The PDK used here is IHP SG13G2 with a modified .lib file: the timing, capacitance and power values were changed, while the .lef, .gds and wire RC files are unchanged. All results below are for the modified .lib, and differ from what the original PDK gives.

--- src/rtl/if_stage_pkg.sv ---
// Shared MIPS32 pipeline definitions: word widths, reset/NOP constants and the
// fetch FSM encoding used by the IF, ctrl, ROM and ID stages.
package if_stage_pkg;

  localparam int          XLEN      = 32;
  localparam logic [31:0] ZERO_WORD = 32'h0000_0000;
  localparam logic [31:0] NOP_INST  = 32'h0000_0000;
  localparam logic [31:0] RESET_PC  = 32'h0000_0000;

  typedef enum logic {
    IDLE = 1'b0,
    RUN  = 1'b1
  } fetch_state_e;

  // Sequential fetch address; wraps modulo 2^32 by construction.
  function automatic logic [31:0] next_seq_pc(input logic [31:0] pc, input logic [31:0] step);
    return pc + step;
  endfunction

endpackage

--- src/rtl/if_stage_if_id_reg.sv ---
// IF/ID style pipeline register: clears on reset/flush, inserts a bubble when
// the upstream stage stalls alone, holds when the downstream stage stalls.
module if_id_reg
  import if_stage_pkg::*;
#(
  parameter int W = XLEN
) (
  input  logic         clk,
  input  logic         i_rst,
  input  logic         i_flush,
  input  logic         i_stall_if,
  input  logic         i_stall_id,
  input  logic [W-1:0] i_pc,
  input  logic [W-1:0] i_inst,
  output logic [W-1:0] o_pc,
  output logic [W-1:0] o_inst
);

  logic [W-1:0] r_pc;
  logic [W-1:0] r_inst;

  // Flush beats stall; a lone upstream stall must not duplicate an instruction.
  always_ff @(posedge clk) begin
    if (i_rst || i_flush) begin
      r_pc   <= {W{1'b0}};
      r_inst <= {W{1'b0}};
    end else if (i_stall_if && !i_stall_id) begin
      r_pc   <= {W{1'b0}};
      r_inst <= {W{1'b0}};
    end else if (i_stall_id) begin
      r_pc   <= r_pc;
      r_inst <= r_inst;
    end else begin
      r_pc   <= i_pc;
      r_inst <= i_inst;
    end
  end

  assign o_pc   = r_pc;
  assign o_inst = r_inst;

endmodule

--- src/rtl/if_stage.sv ---
// MIPS32 instruction-fetch stage: PC generation with flush/stall/branch
// redirect, ROM chip-enable, and the IF/ID pipeline register.
module if_stage
  import if_stage_pkg::*;
#(
  parameter logic [31:0] RESET_PC = if_stage_pkg::RESET_PC,
  parameter int unsigned PC_STEP  = 4
) (
  input  logic        clk,
  input  logic        rst,
  input  logic        stall_if,
  input  logic        stall_id,
  input  logic        flush,
  input  logic [31:0] new_pc,
  input  logic        branch_flag_i,
  input  logic [31:0] branch_target_addr_i,
  input  logic [31:0] rom_inst_i,
  output logic [31:0] pc,
  output logic        ce,
  output logic [31:0] id_pc,
  output logic [31:0] id_inst
);

  fetch_state_e r_state;
  logic [31:0]  r_pc;
  logic         r_ce;
  logic [31:0]  w_fetch_inst;

  // IDLE spends one cycle with ce low so the first real fetch is RESET_PC.
  always_ff @(posedge clk) begin
    if (rst) begin
      r_state <= IDLE;
      r_ce    <= 1'b0;
      r_pc    <= RESET_PC;
    end else begin
      case (r_state)
        IDLE: begin
          r_state <= RUN;
          r_ce    <= 1'b1;
          r_pc    <= r_pc;
        end
        RUN: begin
          r_state <= RUN;
          r_ce    <= 1'b1;
          // A branch arriving during stall_if is dropped; ctrl never asserts both.
          if (flush) begin
            r_pc <= new_pc;
          end else if (stall_if) begin
            r_pc <= r_pc;
          end else if (branch_flag_i) begin
            r_pc <= branch_target_addr_i;
          end else begin
            r_pc <= next_seq_pc(r_pc, 32'(PC_STEP));
          end
        end
        default: begin
          r_state <= IDLE;
          r_ce    <= 1'b0;
          r_pc    <= RESET_PC;
        end
      endcase
    end
  end

  assign w_fetch_inst = r_ce ? rom_inst_i : NOP_INST;

  if_id_reg #(.W(XLEN)) u_if_id_reg (
    .clk       (clk),
    .i_rst     (rst),
    .i_flush   (flush),
    .i_stall_if(stall_if),
    .i_stall_id(stall_id),
    .i_pc      (r_pc),
    .i_inst    (w_fetch_inst),
    .o_pc      (id_pc),
    .o_inst    (id_inst)
  );

  assign pc = r_pc;
  assign ce = r_ce;

endmodule

--- config.mk ---
export PLATFORM = ihp-sg13g2
export DESIGN_NAME = if_stage
export DESIGN_NICKNAME = d
export VERILOG_FILES = /design/src/rtl/if_stage_pkg.sv /design/src/rtl/if_stage_if_id_reg.sv /design/src/rtl/if_stage.sv
export SDC_FILE = /design/constraint.sdc
export NUM_CORES = 1
export LEC_CHECK = 0
export BUFFER_PORTS_ARGS = -buffer_cell sg13g2_buf_2
export CAP_MARGIN = 5
export CORE_UTILIZATION = 53
export DETAILED_ROUTE_END_ITERATION = 7
export GPL_TIMING_DRIVEN = 0
export LIB_FILES = /design/modified/sg13g2_stdcell_typ_1p20V_25C.lib
export MAX_ROUTING_LAYER = Metal4
export PLACE_DENSITY_LB_ADDON = 0.1
export REMOVE_ABC_BUFFERS = 1
export SLEW_MARGIN = 20
export SYNTH_ARGS = -nofsm -noshare
export SYNTH_HDL_FRONTEND = slang
export SYNTH_HIERARCHICAL = 1
export SYNTH_SLANG_ARGS = --single-unit
--- constraint.sdc ---
create_clock -name clk -period 1.42 [get_ports clk]
set_input_delay 0.071 -clock clk [delete_from_list [all_inputs] [get_ports clk]]
set_output_delay 0.071 -clock clk [all_outputs]
set_load 0.02 [all_outputs]
--- ihp-sg13g2_excerpts/config.mk ---
# Excerpt of ihp-sg13g2/config.mk
# The design's config.mk overrides what is set with ?=.
export DONT_USE_CELLS += \
sg13g2_lgcp_1 \
sg13g2_sighold \
sg13g2_slgcp_1 \
sg13g2_dfrbp_2
export IO_PLACER_V ?= Metal2
export IO_PLACER_H ?= Metal3
export CORE_MARGIN ?= 17.5
export PLACE_DENSITY ?= 0.65
export MIN_ROUTING_LAYER    ?= Metal2
export MAX_ROUTING_LAYER    ?= Metal5
--- ihp-sg13g2_excerpts/tech.lef ---
# Excerpt of ihp-sg13g2/lef/sg13g2_tech.lef
LAYER Metal2
  TYPE ROUTING ;
  DIRECTION VERTICAL ;
  PITCH 0.48 ;
  WIDTH 0.20 ;
END Metal2
LAYER Metal3
  TYPE ROUTING ;
  DIRECTION HORIZONTAL ;
  PITCH 0.42 ;
  WIDTH 0.20 ;
END Metal3
LAYER Metal4
  TYPE ROUTING ;
  DIRECTION VERTICAL ;
  PITCH 0.48 ;
  WIDTH 0.20 ;
END Metal4
LAYER Metal5
  TYPE ROUTING ;
  DIRECTION HORIZONTAL ;
  PITCH 0.42 ;
  WIDTH 0.20 ;
END Metal5
# Excerpt of ihp-sg13g2/lef/sg13g2_stdcell.lef
SITE CoreSite
  CLASS CORE ;
  SIZE 0.48 BY 3.78 ;
END CoreSite
--- ihp-sg13g2_excerpts/setRC.tcl ---
# Excerpt of ihp-sg13g2/setRC.tcl
# kohm/um and pF/um, for estimates until the routed wires are extracted.
set_layer_rc -layer Metal2 -resistance 2.53519E-03 -capacitance 1.69121E-04
set_layer_rc -layer Metal3 -resistance 1.54329E-03 -capacitance 1.82832E-04
set_layer_rc -layer Metal4 -resistance 6.31424E-04 -capacitance 1.66454E-04
set_layer_rc -layer Metal5 -resistance 6.84051E-04 -capacitance 8.57431E-05
set_wire_rc -signal -resistance 2.07259E-03 -capacitance 1.73072E-04
set_wire_rc -clock -resistance 2.48603E-03 -capacitance 1.44812E-04
--- ihp-sg13g2_excerpts/modified/cells.lib ---
/* modified .lib (not the original values) */
/* An excerpt, not the whole library; the values are the modified ones that the flow read. It holds,
   for a selection of cell families, the type with the most total area after synthesis of the first
   run. Some cells of the worst setup path after synthesis of the first run are included. Delay
   tables are given for some arcs of that path, cut to the rows and columns near its slews and
   loads. Where several tables fit an arc's edges, the slowest sets its delay; tables that set no
   delay on this path are left out. Further tables are examples, with their first few index points
   only. Other cells, attributes and tables are omitted. */
/* /design/modified/sg13g2_stdcell_typ_1p20V_25C.lib (modified) */
library (sg13g2_stdcell_typ_1p20V_25C) {
  delay_model : table_lookup;
  capacitive_load_unit (1,pf);
  leakage_power_unit : "1pW";
  time_unit : "1ns";
  voltage_unit : "1V";
  input_threshold_pct_fall : 50;
  input_threshold_pct_rise : 50;
  nom_voltage : 1.2;
  output_threshold_pct_fall : 50;
  output_threshold_pct_rise : 50;
  slew_lower_threshold_pct_fall : 20;
  slew_lower_threshold_pct_rise : 20;
  slew_upper_threshold_pct_fall : 80;
  slew_upper_threshold_pct_rise : 80;
  power_lut_template (POWER_7x7ds1) {
    variable_1 : input_transition_time;
    variable_2 : total_output_net_capacitance;
  }
  lu_table_template (TIMING_DELAY_7x7ds1) {
    variable_1 : input_net_transition;
    variable_2 : total_output_net_capacitance;
  }
  power_lut_template (passive_POWER_7x1ds1) {
    variable_1 : input_transition_time;
  }
  cell (sg13g2_a21oi_1) {
    area : 9.072;
    cell_leakage_power : 121.346;
    pin (Y) {
      direction : "output";
      function : "!((A1*A2)+B1)";
    }
    pin (A1) {
      direction : "input";
      capacitance : 0.00367698;
    }
    pin (A2) {
      direction : "input";
      capacitance : 0.00372038;
    }
    pin (B1) {
      direction : "input";
      capacitance : 0.00351151;
    }
  }
  cell (sg13g2_a21oi_2) {
    area : 14.5152;
    pin (Y) {
      direction : "output";
      function : "!((A1*A2)+B1)";
      timing () {
        related_pin : "A1";
        timing_sense : negative_unate;
        timing_type : combinational;
        cell_fall (TIMING_DELAY_7x7ds1) {
          index_1 ("0.0186, 0.0966");
          index_2 ("0.001, 0.0468, 0.078");
          values ( \
            "0.0238224, 0.0881951, 0.130565", \
            "0.0420578, 0.115936, 0.158609" \
          );
        }
      }
    }
    pin (A1) {
      direction : "input";
      capacitance : 0.00709191;
    }
    pin (A2) {
      direction : "input";
      capacitance : 0.00741794;
    }
    pin (B1) {
      direction : "input";
      capacitance : 0.00688093;
    }
  }
  cell (sg13g2_and2_1) {
    area : 9.072;
    cell_leakage_power : 107.336;
    pin (X) {
      direction : "output";
      function : "(A*B)";
      timing () {
        related_pin : "A";
        timing_sense : positive_unate;
        timing_type : combinational;
        cell_rise (TIMING_DELAY_7x7ds1) {
          index_1 ("0.0186, 0.0966");
          index_2 ("0.001, 0.0234, 0.039");
          values ( \
            "0.0470712, 0.0959082, 0.126937", \
            "0.0699259, 0.119454, 0.150429" \
          );
        }
      }
    }
    pin (A) {
      direction : "input";
      capacitance : 0.00322905;
    }
    pin (B) {
      direction : "input";
      capacitance : 0.00322087;
    }
  }
  cell (sg13g2_buf_1) {
    area : 7.2576;
    cell_leakage_power : 130.174;
    pin (X) {
      direction : "output";
      function : "A";
      timing () {
        related_pin : "A";
        timing_sense : positive_unate;
        timing_type : combinational;
        cell_fall (TIMING_DELAY_7x7ds1) {
          index_1 ("0.0186, 0.0966, 0.174");
          index_2 ("0.0234, 0.039");
          values ( \
            "0.110049, 0.145629", \
            "0.144979, 0.180627", \
            "0.166733, 0.202492" \
          );
        }
      }
    }
    pin (A) {
      direction : "input";
      capacitance : 0.00287451;
    }
  }
  cell (sg13g2_dfrbpq_1) {
    area : 48.9888;
    cell_leakage_power : 464.57;
    pin (Q) {
      direction : "output";
      function : "IQ";
      timing () {
        related_pin : "CLK";
        timing_sense : non_unate;
        timing_type : rising_edge;
        cell_rise (TIMING_DELAY_7x7ds1) {
          index_1 ("0.0186, 0.0966");
          index_2 ("0.039, 0.0648, 0.108");
          values ( \
            "0.190708, 0.242454, 0.328524", \
            "0.218256, 0.269745, 0.355872" \
          );
        }
      }
    }
    pin (CLK) {
      direction : "input";
      capacitance : 0.00396064;
      internal_power () {
        rise_power (passive_POWER_7x1ds1) {
          index_1 ("0.0186, 0.0966, 0.174");
          values ( \
            "0.013698, 0.013219, 0.0132518" \
          );
        }
      }
    }
    pin (D) {
      direction : "input";
      capacitance : 0.00203006;
    }
    pin (RESET_B) {
      direction : "input";
      capacitance : 0.00727392;
    }
    ff (IQ,IQN) {
      clear : "RESET_B'";
      clocked_on : "CLK";
      next_state : "D";
    }
  }
  cell (sg13g2_inv_1) {
    area : 5.4432;
    cell_leakage_power : 44.7323;
    pin (Y) {
      direction : "output";
      function : "!(A)";
      timing () {
        related_pin : "A";
        timing_sense : negative_unate;
        timing_type : combinational;
        cell_rise (TIMING_DELAY_7x7ds1) {
          index_1 ("0.0186, 0.0966, 0.174");
          index_2 ("0.001, 0.0234, 0.039");
          values ( \
            "0.0121332, 0.0500892, 0.0756008", \
            "0.0235017, 0.0751536, 0.101682", \
            "0.029181, 0.0950077, 0.12463" \
          );
        }
      }
    }
    pin (A) {
      direction : "input";
      capacitance : 0.00378503;
    }
  }
  cell (sg13g2_mux2_1) {
    area : 18.144;
    cell_leakage_power : 263.583;
    pin (X) {
      direction : "output";
      function : "(!S*A0)+(S*A1)";
      timing () {
        related_pin : "S";
        timing_sense : negative_unate;
        timing_type : combinational;
        when : "(A0 * !A1)";
        cell_rise (TIMING_DELAY_7x7ds1) {
          index_1 ("0.174, 0.3294, 0.6408");
          index_2 ("0.001, 0.0234, 0.039");
          values ( \
            "0.132267, 0.186337, 0.220359", \
            "0.155195, 0.209315, 0.243385", \
            "0.1869, 0.241206, 0.275281" \
          );
        }
      }
    }
    pin (A0) {
      direction : "input";
      capacitance : 0.0035313;
    }
    pin (A1) {
      direction : "input";
      capacitance : 0.00366345;
    }
    pin (S) {
      direction : "input";
      capacitance : 0.00641389;
    }
  }
  cell (sg13g2_nand2_1) {
    area : 7.2576;
    cell_leakage_power : 67.4338;
    pin (Y) {
      direction : "output";
      function : "!(A*B)";
      internal_power () {
        related_pin : "B";
        rise_power (POWER_7x7ds1) {
          index_1 ("0.0186, 0.0966, 0.174");
          index_2 ("0.001, 0.0234");
          values ( \
            "0.0028005, 0.00301232", \
            "0.00258148, 0.00281688", \
            "0.00274851, 0.00272835" \
          );
        }
      }
    }
    pin (A) {
      direction : "input";
      capacitance : 0.00308795;
    }
    pin (B) {
      direction : "input";
      capacitance : 0.00318659;
    }
  }
  cell (sg13g2_nand3_1) {
    area : 9.072;
    pin (Y) {
      direction : "output";
      function : "!(A*B*C)";
      timing () {
        related_pin : "A";
        timing_sense : negative_unate;
        timing_type : combinational;
        cell_fall (TIMING_DELAY_7x7ds1) {
          index_1 ("0.0966, 0.174");
          index_2 ("0.001, 0.0234");
          values ( \
            "0.0728916, 0.227935", \
            "0.0899149, 0.264945" \
          );
        }
      }
    }
    pin (A) {
      direction : "input";
      capacitance : 0.00308135;
    }
    pin (B) {
      direction : "input";
      capacitance : 0.00322015;
    }
    pin (C) {
      direction : "input";
      capacitance : 0.00318771;
    }
  }
  cell (sg13g2_nor2b_1) {
    area : 9.072;
    cell_leakage_power : 168.033;
    pin (Y) {
      direction : "output";
      function : "!(A+!B_N)";
    }
    pin (A) {
      direction : "input";
      capacitance : 0.003362;
    }
    pin (B_N) {
      direction : "input";
      capacitance : 0.00260582;
    }
  }
  cell (sg13g2_nor4_2) {
    area : 21.7728;
    pin (Y) {
      direction : "output";
      function : "!(A+B+C+D)";
      timing () {
        related_pin : "A";
        timing_sense : negative_unate;
        timing_type : combinational;
        cell_rise (TIMING_DELAY_7x7ds1) {
          index_1 ("0.0186, 0.0966, 0.174");
          index_2 ("0.001, 0.0468");
          values ( \
            "0.11454, 0.397697", \
            "0.14076, 0.424484", \
            "0.157913, 0.444604" \
          );
        }
      }
    }
    pin (A) {
      direction : "input";
      capacitance : 0.00662271;
    }
    pin (B) {
      direction : "input";
      capacitance : 0.00657473;
    }
    pin (C) {
      direction : "input";
      capacitance : 0.00652287;
    }
    pin (D) {
      direction : "input";
      capacitance : 0.00636407;
    }
  }
  cell (sg13g2_o21ai_1) {
    area : 9.072;
    cell_leakage_power : 92.4472;
    pin (Y) {
      direction : "output";
      function : "!((A1+A2)*B1)";
      timing () {
        related_pin : "A1";
        timing_sense : negative_unate;
        timing_type : combinational;
        cell_rise (TIMING_DELAY_7x7ds1) {
          index_1 ("0.0186, 0.0966");
          index_2 ("0.001, 0.0234");
          values ( \
            "0.0421101, 0.140885", \
            "0.0600694, 0.1613" \
          );
        }
      }
      internal_power () {
        related_pin : "B1";
        rise_power (POWER_7x7ds1) {
          index_1 ("0.0186, 0.0966");
          index_2 ("0.001, 0.0234");
          values ( \
            "0.00231303, 0.00301445", \
            "0.00210356, 0.00269209" \
          );
        }
      }
    }
    pin (A1) {
      direction : "input";
      capacitance : 0.00451788;
    }
    pin (A2) {
      direction : "input";
      capacitance : 0.0044764;
    }
    pin (B1) {
      direction : "input";
      capacitance : 0.0043009;
    }
  }
  cell (sg13g2_or4_1) {
    area : 14.5152;
    cell_leakage_power : 124.109;
    pin (X) {
      direction : "output";
      function : "(A+B+C+D)";
      timing () {
        related_pin : "A";
        timing_sense : positive_unate;
        timing_type : combinational;
        cell_rise (TIMING_DELAY_7x7ds1) {
          index_1 ("0.0186, 0.0966, 0.174");
          index_2 ("0.001, 0.0234, 0.039");
          values ( \
            "0.0695765, 0.141307, 0.186817", \
            "0.113949, 0.185522, 0.231048", \
            "0.144611, 0.217456, 0.262816" \
          );
        }
      }
    }
    pin (A) {
      direction : "input";
      capacitance : 0.0034936;
    }
    pin (B) {
      direction : "input";
      capacitance : 0.00337115;
    }
    pin (C) {
      direction : "input";
      capacitance : 0.00332693;
    }
    pin (D) {
      direction : "input";
      capacitance : 0.00321609;
    }
  }
  cell (sg13g2_tiehi) {
    area : 7.2576;
    cell_leakage_power : 66.776;
    pin (L_HI) {
      direction : "output";
      function : "1";
    }
  }
}
# results with the modified .lib
[Cells and area after synthesis of the first run, for the excerpt's cell types]
Cells by type
  dfrbpq_1: count 97, area 4751.9 um^2
  o21ai_1: count 102, area 925.3 um^2
  nand2_1: count 97, area 704.0 um^2
  nor2b_1: count 69, area 626.0 um^2
  a21oi_1: count 42, area 381.0 um^2
  and2_1: count 42, area 381.0 um^2
  buf_1: count 27, area 196.0 um^2
  mux2_1: count 10, area 181.4 um^2
  nand3_1: count 10, area 90.7 um^2
  inv_1: count 10, area 54.4 um^2
  or4_1: count 3, area 43.5 um^2
  a21oi_2: count 2, area 29.0 um^2
  nor4_2: count 1, area 21.8 um^2
  tiehi: count 2, area 14.5 um^2
  other types (17): count 223, area 2305.1 um^2
  total: count 737, area 10705.8 um^2

[Slew, load and delay along the worst setup path after synthesis of the first run]
Ideal clock, no wire load.
Launch
  path kind: register to register
  launch clock arrival: 0.0000 ns
Arcs
  dfrbpq_1: timing arc CLK->Q, edge in and out rise->rise, input slew 0.0000 ns, load capacitance 0.0430 pF, cell delay 0.1922 ns
  nand3_1: timing arc A->Y, edge in and out rise->fall, input slew 0.1308 ns, load capacitance 0.0028 pF, cell delay 0.0939 ns
  buf_1: timing arc A->X, edge in and out fall->fall, input slew 0.0711 ns, load capacitance 0.0276 pF, cell delay 0.1432 ns
  nor4_2: timing arc A->Y, edge in and out fall->rise, input slew 0.0946 ns, load capacitance 0.0229 pF, cell delay 0.2757 ns
  nand4_1: timing arc C->Y, edge in and out rise->fall, input slew 0.2713 ns, load capacitance 0.0164 pF, cell delay 0.2927 ns
  mux2_1: timing arc S->X, edge in and out fall->rise, input slew 0.2393 ns, load capacitance 0.0070 pF, cell delay 0.1564 ns
  a21oi_2: timing arc A1->Y, edge in and out rise->fall, input slew 0.0371 ns, load capacitance 0.0020 pF, cell delay 0.0297 ns
At the end point
  data arrival time: 1.1837 ns
  data required time: 1.3313 ns
  setup slack: 0.1476 ns

# results with the modified .lib
==> flow_summary.ini, run 1 <==
[placement]
hpwl_um = 22000
post-place-ws_ns = -0.5455
port_buffers = 198
globalplace.congestion = 0.6845

[logic_synthesis]
syn-cell-area_mm2 = 0.01071
ys_warnings = 4
synth-seq-cells = 97
postSynthCellCount = 737
ys_top_cells_by_area = dfrbpq_1, o21ai_1, nand2_1, nand2b_1, nor2b_1
synthTopCellsByCount = o21ai_1, dfrbpq_1, nand2_1
synth.most_common_cell = o21ai_1
dominantRegCellSynth = dfrbpq_1
syn_area_per_cell_um2 = 14.53
synth_largest_area_cell = dfrbpq_1
synth_top_cell_area_share = 0.4439
register_area_share_after_synthesis = 0.4439
yosysUniqueCellTypes = 31

[timing]
grt_setup_unrepaired = yes
worst_slack_ns = 0.06863
finalSetupTns_ns = 0
relSlewSlack = 0.8760
final_min_period_over_clock_period = 0.9517
setup_viol = 0
final_clock_skew_ns = 0.005215
finalWorstPathRequiredPeriod_ns = 1.351
timing.final.hold_violations = 0
max_clock_freq_mhz = 740.0
final_max_slew_viol_count = 0
tightest_slew_ns = 0.3109
fanout_violations = 1

[worst_setup_path]
worst_r2r_startpoint = pc[2]$_SDFFE_PP0P_
critPathLaunchType = flip-flop
r2r_setup_slack_ns = 0.07
worstPathCellList = buf_2, nand4_1, buf_4, or4_1, nor4_2, mux2_1, a21oi_1
worstPathArrival_ns = 1.60
cp-endpoint = pc[30]$_SDFFE_PP0P_
r2r_cells = 7
critPathMaxStageDelay_ns = 0.27
startpoint = pc[2]$_SDFFE_PP0P_
cp_max_fo = 8
timing.critical_path.required_ns = 1.67
crit_type = reg2reg
critical_path.endpoint_type = flip-flop
cpMaxStageDelayCell = or4_1
worst_r2r_endpoint = pc[30]$_SDFFE_PP0P_

[clock_tree]
tritoncts_clock_tree = built
cts_made_buffers = 17
htreeDepth = 4
insertion_delay_of_the_later_clocked_pin_in_the_worst_skew_pair_ns = 0.34
max-clock-path-buffers = 2
cts.sinks = 97
clock_pin_transition_on_the_worst_setup_and_hold_timing_paths_ns = 0.03
clk_root_buffer_cell = buf_8

[drt]
detail_route.wirelength_um = 30030
postRouteAntennaNets = 0
via_count = 6608
via_per_inst = 5.558
wire_per_inst_um = 25.26
drt-pass1-iter-count = 4
1st_iter_drt_viols = 407
drc_errors = 0

[die]
floorplan.die.width_um = 177.1
die_height_um = 177.1
placementRows = 37
tap-cell-count = 0
coreArea_mm2 = 0.01980
starting_density = 0.5406
top_level_ports = 199
die_area_mm2 = 0.03138

[grt]
grt_pass1_wl_um = 44810
antenna_found_initial = 0
grtUsageTotal = 0.1754
via_count_of_the_first_global_routing_pass = 6349
grt_max_degree = 17
overflow = 0

[final_layout]
num_antenna_cells = 0
final_nets = 1278
relative_area_change_from_synthesis_to_final_layout_pct = 45.57
postLayoutCoreUtil = 0.7870
final_layout_size_suffix_gt1_frac = 0.2035

[power_and_ir_drop]
power.density_mw_per_mm2 = 530.5
total_leakage_power_nw = 414.6
peakVddDrop_v = 0.02244

[status]
status = finished with violations
violations = max-fanout violations

[min_path]
hold_path.class = in2reg

[job]
max-cap-violations = 0
cells in the final DEF (no fill, tap or decap), drive strengths merged:
cell type / instances
a21o: 7
a21oi: 44
a221oi: 4
a22oi: 27
and2: 42
and3: 1
and4: 3
buf: 316
dfrbpq: 97
dlygate4sd3: 83
inv: 25
mux2: 10
nand2: 97
nand2b: 75
nand3: 10
nand3b: 3
nand4: 12
nor2: 35
nor2b: 69
nor3: 15
nor4: 9
o21ai: 102
or2: 3
or4: 3
tiehi: 97
repair_timing:
item / 4_1_cts / 5_1_grt
setup buffers: 6 / 5
gates resized for setup: 9 / 13
endpoints found under the setup margin: 24 / 24
pin swaps: 4 / 3
endpoints found under the hold margin: 59 / 0
hold buffers: 83 / 0
gates cloned: 0 / 0
registers in the layout, summed over array words and instances (netlist names):
name / count
ce: 1
pc: 32
u_if_id_reg/o_inst: 32
u_if_id_reg/o_pc: 32
cells by family after synthesis:
logic type,Yosys count,synth area share
AOI/OAI and AO/OA,184,0.1658
buffers and inverters,67,0.06491
DFF,97,0.4439
muxes,10,0.01695
other,2,0.001356
and+or+nand+nor,377,0.3071
metal layers:
layer / global-route usage / wire length, um
Metal5: - / 0
Metal2: 0.3251 / 15140
Metal4: 0.002889 / 1695
Metal3: 0.1932 / 13190
worst min path at each step:
| stage | startpoint | endpoint | depth (start not counted) |
|---|---|---|---|
| after floorplan | rst | pc[25]$_SDFFE_PP0P_ | 1 |
| after global placement | pc[0]$_SDFFE_PP0P_ | pc[0]$_SDFFE_PP0P_ | 2 |
| after detailed placement | rst | pc[30]$_SDFFE_PP0P_ | 2 |
| after CTS | new_pc[18] | pc[18]$_SDFFE_PP0P_ | 5 |
| after global routing | new_pc[18] | pc[18]$_SDFFE_PP0P_ | 5 |
| final | new_pc[18] | pc[18]$_SDFFE_PP0P_ | 5 |
power breakdown:
part	internal, mW	switching, mW
clock	1.53	1.09
sequential	4.69	0.0682
combinational	0.427	0.464
area by class of cell:
cell class	instances	area (um^2)
clock buffers	17	749.3
flip-flops and latches	97	4752
multi-input cells	571	5282
clock inverters	15	81.65
inverters	10	54.43
fillers	873	4218
repair buffers	382	3963
tie cells	97	704.0
worst max-delay path: cells and delay by family (launching register included):
| kind | cells | cell delay (ns) |
|---|---|---|
| buf+inv | 2 | 0.28 |
| flops | 1 | 0.15 |
| simple gates | 3 | 0.63 |
| mux | 1 | 0.16 |
| compound gates | 1 | 0.04 |
stage by stage:
| step | power, mW | std cells | cell area (um^2) | hold WS [ns] |
|---|---|---|---|---|
| 3_5_place_dp | 5.535 | 1064 | 13210 | 0.2140 |
| 4_1_cts | 8.262 | 1185 | 15490 | 0.001140 |
| 5_1_grt | 8.474 | 1189 | 15590 | 0.003554 |
| 6_report | 8.269 | 1189 | 15590 | 0.005175 |
| 2_1_floorplan | 5.175 | 775 | 10760 | 0.1060 |
| 3_3_place_gp | 5.491 | 973 | 12550 | 0.2241 |
No activity file was read; power rests on OpenSTA's default activity.
==> run 2: changes to the inputs <==
--- a/config.mk
+++ b/config.mk
@@ -5,9 +5,11 @@
 export SDC_FILE = /design/constraint.sdc
 export NUM_CORES = 1
 export LEC_CHECK = 0
+export ABC_AREA = 1
 export BUFFER_PORTS_ARGS = -buffer_cell sg13g2_buf_2
 export CAP_MARGIN = 5
-export CORE_UTILIZATION = 53
+export CORE_MARGIN = 20
+export CORE_UTILIZATION = 51
 export DETAILED_ROUTE_END_ITERATION = 7
 export GPL_TIMING_DRIVEN = 0
 export LIB_FILES = /design/modified/sg13g2_stdcell_typ_1p20V_25C.lib
# results with the modified .lib
==> run 2 against run 1 <==
- the flow finishes with violations (negative hold slack, max-fanout violations, negative setup slack)
- hold slack lost 0.12 ns
- clock skew is essentially flat
- count of clock-buffer cells in the layout is the same
- largest power group unchanged
==> flow_summary.ini, run 2 <==
[clock_tree]
clk_root_buffer_cell = buf_4
cts.sinks = 97
clock_pin_transition_on_the_worst_setup_and_hold_timing_paths_ns = 0.04
max-clock-path-buffers = 2
htreeDepth = 4
insertion_delay_of_the_later_clocked_pin_in_the_worst_skew_pair_ns = 0.39
cts_made_buffers = 17
tritoncts_clock_tree = built
cts_hold_buffers = 98

[logic_synthesis]
synth-seq-cells = 97
synthTopCellsByCount = nand2_1, dfrbpq_1, a21oi_1
synth_largest_area_cell = dfrbpq_1
register_area_share_after_synthesis = 0.5224
syn_area_per_cell_um2 = 15.88
dominantRegCellSynth = dfrbpq_1
yosysUniqueCellTypes = 26
ys_top_cells_by_area = dfrbpq_1, nand2_1, a21oi_1, a221oi_1, o21ai_1
ys_warnings = 4
synth_top_cell_area_share = 0.5224
synth.most_common_cell = nand2_1
syn-cell-area_mm2 = 0.009097
postSynthCellCount = 573

[drt]
detail_route.wirelength_um = 27800
metal3_wire_length_um = 11450
via_per_inst = 5.610
drt-pass1-iter-count = 4
detail_route.wirelength.metal2_um = 14720
postRouteAntennaNets = 0
wire_per_inst_um = 26.73
1st_iter_drt_viols = 341
via_count = 5834
drc_errors = 0
route.metal4.wl_um = 1626

[final_layout]
num_antenna_cells = 0
final_cells = 1040
final_nets = 1129
layout.cells.most_common_list = buf_2, nand2_1, dlygate4sd3_1
mostFrequentLayoutCell = buf_2
relative_area_change_from_synthesis_to_final_layout_pct = 53.01
final_layout_size_suffix_gt1_frac = 0.2500
n_fill_cell = 655
postLayoutCoreUtil = 0.8146
multi_input_comb_area_mm2 = 0.003730
layout.area.seq_mm2 = 0.004759

[min_path]
hold_path.class = in2reg

[worst_setup_path]
r2r_setup_slack_ns = -0.24
cpMaxStageDelayCell = dfrbpq_2
critPathLaunchType = flip-flop
cp_max_fo = 4
timing.critical_path.mode_cell = and3_2
critPathMaxStageDelay_ns = 0.14
crit_type = reg2reg
timing.critical_path.required_ns = 1.72
worstPathArrival_ns = 1.97
critical_path.endpoint_type = flip-flop
worstPathCellList = and3_1, and4_1, and3_2, and3_2, and3_2, and3_2, and3_2, and3_2, and3_2, and3_2, and3_2, nand2_2, nor2_2, nor2_2, o21ai_1, a21oi_1

[timing]
hold-worst-slack_ns = -0.1114
timing.final.hold_violations = 1
final_min_period_over_clock_period = 1.171
relSlewSlack = 0.8581
worst_slack_ns = -0.2435
setup_viol = 11
max_clock_freq_mhz = 601.1
final_max_slew_viol_count = 0
finalWorstPathRequiredPeriod_ns = 1.664
grt_setup_unrepaired = yes
fanout_violations = 1
tightest_slew_ns = 0.3557
final_clock_skew_ns = 0.005097

[die]
placementRows = 34
top_level_ports = 199
tap-cell-count = 0
coreArea_mm2 = 0.01709
starting_density = 0.5324
die_area_mm2 = 0.03012
die_height_um = 173.6
floorplan.die.width_um = 173.6

[grt]
via_count_of_the_first_global_routing_pass = 5942
antenna_found_initial = 0
grt_pass1_wl_um = 42680
overflow = 0
grtUsageTotal = 0.1722
grt_max_degree = 17

[power_and_ir_drop]
power.share.combinational = 0.110
share_of_total_power_in_the_clock_network = 0.235
power_switching_mw = 1.426
power.density_mw_per_mm2 = 523.8
peakVddDrop_v = 0.009257
total_leakage_power_nw = 342.8
seq_power_share = 0.655
sw_frac_of_total = 0.1956
p_int_mw = 5.865
total_power_mw = 7.291

[placement]
dp.cells = 891
port_buffers = 198
globalplace.congestion = 0.7170
hpwl_um = 19680

[status]
violations = negative hold slack, max-fanout violations, negative setup slack
status = finished with violations

[job]
max-cap-violations = 0
-- run 2: power by group through the flow --
stage	clock (mW)	combinational, mW	sequential, mW
after detailed placement	0	0.606	4.83
after global placement	0	0.544	4.84
final	1.71	0.804	4.78
after CTS	1.73	0.780	4.77
after global routing	1.82	0.868	4.78
after floorplan	0	0.253	4.87
-- run 2: final timing paths --
| check | startpoint | end | cells after the start |
|---|---|---|---|
| worst min-delay path | branch_target_addr_i[29] | pc[29]$_SDFFE_PP0P_ | 3 |
| worst min register to register | u_if_id_reg/o_inst[14]$_SDFFE_PP0N_ | u_if_id_reg/o_inst[14]$_SDFFE_PP0N_ | 2 |
| worst max-delay path | pc[3]$_SDFFE_PP0P_ | pc[29]$_SDFFE_PP0P_ | 16 |
| worst max register to register | pc[3]$_SDFFE_PP0P_ | pc[29]$_SDFFE_PP0P_ | 16 |
-- run 2: cells by family after synthesis --
kind of cell | after synthesis | share of synthesized area
other | 2 | 0.001596
XOR/XNOR | 1 | 0.001596
buffers and inverters | 66 | 0.06901
flip-flops | 97 | 0.5224
AO/OA/AOI/OAI | 188 | 0.2130
AND/OR/NAND/NOR | 219 | 0.1925
-- run 2: metal layers --
layer,GRT usage,vias up,share of wire
Metal2,0.3291,2742,0.53
Metal5,-,-,0
Metal4,0.009551,0,0.058
Metal3,0.1765,226,0.41
Metal1,-,2866,-
-- run 2: metrics by stage --
stage	hold slack [ns]	area, um^2	setup TNS, ns	setup WS (ns)
6_report	-0.1114	13920	-2.097	-0.2435
5_1_grt	-0.1369	13920	-3.140	-0.3407
4_1_cts	-0.1254	13870	-1.958	-0.2445
3_5_place_dp	0.2237	11570	-15.38	-0.7222
3_3_place_gp	0.2188	11100	-104.71	-1.276
2_1_floorplan	0.1101	9304	-7.062	-0.4836
-- run 2: cell type report --
class / instances / share of cell area
Inverter: 26 / 0.01043
Clock buffer: 17 / 0.02815
Sequential cell: 97 / 0.3419
Multi-Input combinational cell: 408 / 0.2680
Clock inverter: 15 / 0.005865
Tie cell: 97 / 0.05057
Timing Repair Buffer: 380 / 0.2951
-- run 2: worst max-delay path: cells and delay by family (launching register included) --
| kind | cells | cell delay, ns |
|---|---|---|
| DFF | 1 | 0.14 |
| and+or+nand+nor | 14 | 1.37 |
| AOI/OAI and AO/OA | 2 | 0.07 |
-- run 2: timing repair --
| action | CTS | global route |
|---|---|---|
| gates resized for setup | 25 | 10 |
| pin swaps | 6 | 2 |
| hold endpoints to repair | 64 | 1 |
| setup buffers | 17 | 8 |
| setup endpoints to repair | 31 | 24 |
==> run 3: changes to the inputs <==
--- a/config.mk
+++ b/config.mk
@@ -9,7 +9,7 @@
 export BUFFER_PORTS_ARGS = -buffer_cell sg13g2_buf_2
 export CAP_MARGIN = 5
 export CORE_MARGIN = 20
-export CORE_UTILIZATION = 51
+export CORE_UTILIZATION = 46
 export DETAILED_ROUTE_END_ITERATION = 7
 export GPL_TIMING_DRIVEN = 0
 export LIB_FILES = /design/modified/sg13g2_stdcell_typ_1p20V_25C.lib
==> constraint.sdc (replaced) <==
create_clock -name clk -period 1.4 [get_ports clk]
set_input_delay 0.07 -clock clk [delete_from_list [all_inputs] [get_ports clk]]
set_output_delay 0.07 -clock clk [all_outputs]
set_load 0.02 [all_outputs]
# results with the modified .lib
==> run 3 against run 2 <==
- the flow still finishes with violations (negative hold slack, max-fanout violations, negative setup slack)
- die area is 8.3% higher
- sequential power is 2% higher
- combinational power hardly changed
- hold slack better by 0.052 ns
- setup slack worse by 0.027 ns
- routed wire length is 1.2% lower
- critical path depth stayed put
- global-route usage is 1.6 points lower
- non-clock buffer count is 1 lower
- register-to-register slack worse by 0.03 ns
- sequential cell count stayed put
- via count is 3.5% lower
==> flow_summary.ini, run 3 (same netlist as run 2, synthesis figures left out) <==
[drt]
metal3_wire_length_um = 11440
via_per_inst = 5.416
drc_errors = 0
detail_route.wirelength.metal2_um = 14860
detail_route.wirelength_um = 27460
route.metal4.wl_um = 1155
wire_per_inst_um = 26.42
drt-pass1-iter-count = 5
1st_iter_drt_viols = 359
via_count = 5627
postRouteAntennaNets = 0

[final_layout]
layout.cells.most_common_list = buf_2, nand2_1, tiehi
final_layout_size_suffix_gt1_frac = 0.2435
relative_area_change_from_synthesis_to_final_layout_pct = 56.10
final_cells = 1039
final_nets = 1128
mostFrequentLayoutCell = buf_2
num_antenna_cells = 0
fin_area_mm2 = 0.01420
postLayoutCoreUtil = 0.7446

[clock_tree]
tritoncts_clock_tree = built
insertion_delay_of_the_later_clocked_pin_in_the_worst_skew_pair_ns = 0.34
htreeDepth = 4
clock_pin_transition_on_the_worst_setup_and_hold_timing_paths_ns = 0.03
clk_root_buffer_cell = buf_8
max-clock-path-buffers = 2
cts_hold_buffers = 96
cts.sinks = 97
cts_made_buffers = 17

[worst_setup_path]
critical_path.endpoint_type = flip-flop
cpMaxStageDelayCell = dfrbpq_2
timing.critical_path.required_ns = 1.65
crit_type = reg2reg
worstPathArrival_ns = 1.93
critPathMaxStageDelay_ns = 0.14
cp_max_fo = 4
timing.critical_path.mode_cell = and3_2
critPathLaunchType = flip-flop
worstPathCellList = and3_1, and4_1, and3_2, and3_2, and3_2, and3_2, and3_2, and3_2, and3_2, and3_2, and3_2, nand2_2, nor2_2, nor2_2, o21ai_1, a21oi_1

[grt]
via_count_of_the_first_global_routing_pass = 5876
grt_pass1_wl_um = 41980
grt_max_degree = 17
grtUsageTotal = 0.1563
antenna_found_initial = 0
overflow = 0

[power_and_ir_drop]
power.density_mw_per_mm2 = 585.7
total_power_mw = 8.318
total_leakage_power_nw = 458.9
peakVddDrop_v = 0.01226

[placement]
port_buffers = 198
hpwl_um = 20140
dp.cells = 889
post-place-ws_ns = -0.6713
placed_area_mm2 = 0.01156
globalplace.congestion = 0.7160

[die]
floorplan.die.width_um = 180.6
top_level_ports = 199
die_area_mm2 = 0.03263
tap-cell-count = 0
starting_density = 0.4770
coreArea_mm2 = 0.01907
die_height_um = 180.6
placementRows = 36

[timing]
worst_slack_ns = -0.2705
setup_viol = 10
fanout_violations = 1
finalWorstPathRequiredPeriod_ns = 1.671
timing.final.hold_violations = 1
tightest_slew_ns = 0.3566
hold-worst-slack_ns = -0.05935
grt_setup_unrepaired = yes
relSlewSlack = 0.8578
final_max_slew_viol_count = 0
final_min_period_over_clock_period = 1.193
final_clock_skew_ns = 0.007153
max_clock_freq_mhz = 598.6

[status]
status = finished with violations
violations = negative hold slack, max-fanout violations, negative setup slack

[min_path]
hold_path.class = in2reg

[job]
max-cap-violations = 0
## run 3: layer usage
layer,GRT usage,share of wire,up-vias
Metal5,-,0,-
Metal4,0.007110,0.042,0
Metal3,0.1650,0.42,152
Metal2,0.2941,0.54,2605
Metal1,-,-,2870
## run 3: where the power goes
| group | switching [mW] | internal (mW) |
|---|---|---|
| registers | 0.0717 | 4.79 |
| logic | 0.435 | 0.367 |
| clock network | 1.10 | 1.55 |
## run 3: layout make-up
cell class	count	area, um^2
clock buffers	17	749.3
clock inverters	15	81.65
fillers	863	4872
inverters	26	145.2
multi-input cells	408	3723
flip-flops and latches	97	4759
tie cells	97	704.0
repair buffers	379	4039
## run 3: what timing repair did
action	CTS	global route
endpoints found under the hold margin	64	1
setup buffers	17	7
gates resized for setup	13	8
setup endpoints to repair	31	24
pin swaps	4	4
## run 3: worst paths after layout
| check | from | end | slack (ns) | depth (start not counted) |
|---|---|---|---|---|
| max | pc[4]$_SDFFE_PP0P_ | pc[29]$_SDFFE_PP0P_ | -0.27 | 16 |
| min | branch_target_addr_i[29] | pc[29]$_SDFFE_PP0P_ | -0.06 | 3 |
| max reg2reg | pc[4]$_SDFFE_PP0P_ | pc[29]$_SDFFE_PP0P_ | -0.27 | 16 |
| min reg2reg | u_if_id_reg/o_pc[23]$_SDFFE_PP0N_ | u_if_id_reg/o_pc[23]$_SDFFE_PP0N_ | 0.23 | 2 |
## run 3: through the flow
stage               hold WS [ns]  TNS, ns
CTS                     -0.07637   -2.756
global placement          0.2185  -109.95
finish                  -0.05935   -2.017
floorplan                 0.1091   -7.682
detailed placement        0.2218   -10.83
global route            -0.07419   -2.947
## run 3: critical path, delay by kind of cell (launching register included)
| family | cells | cell delay (ns) |
|---|---|---|
| compound gates | 2 | 0.08 |
| simple gates | 14 | 1.36 |
| flops | 1 | 0.14 |
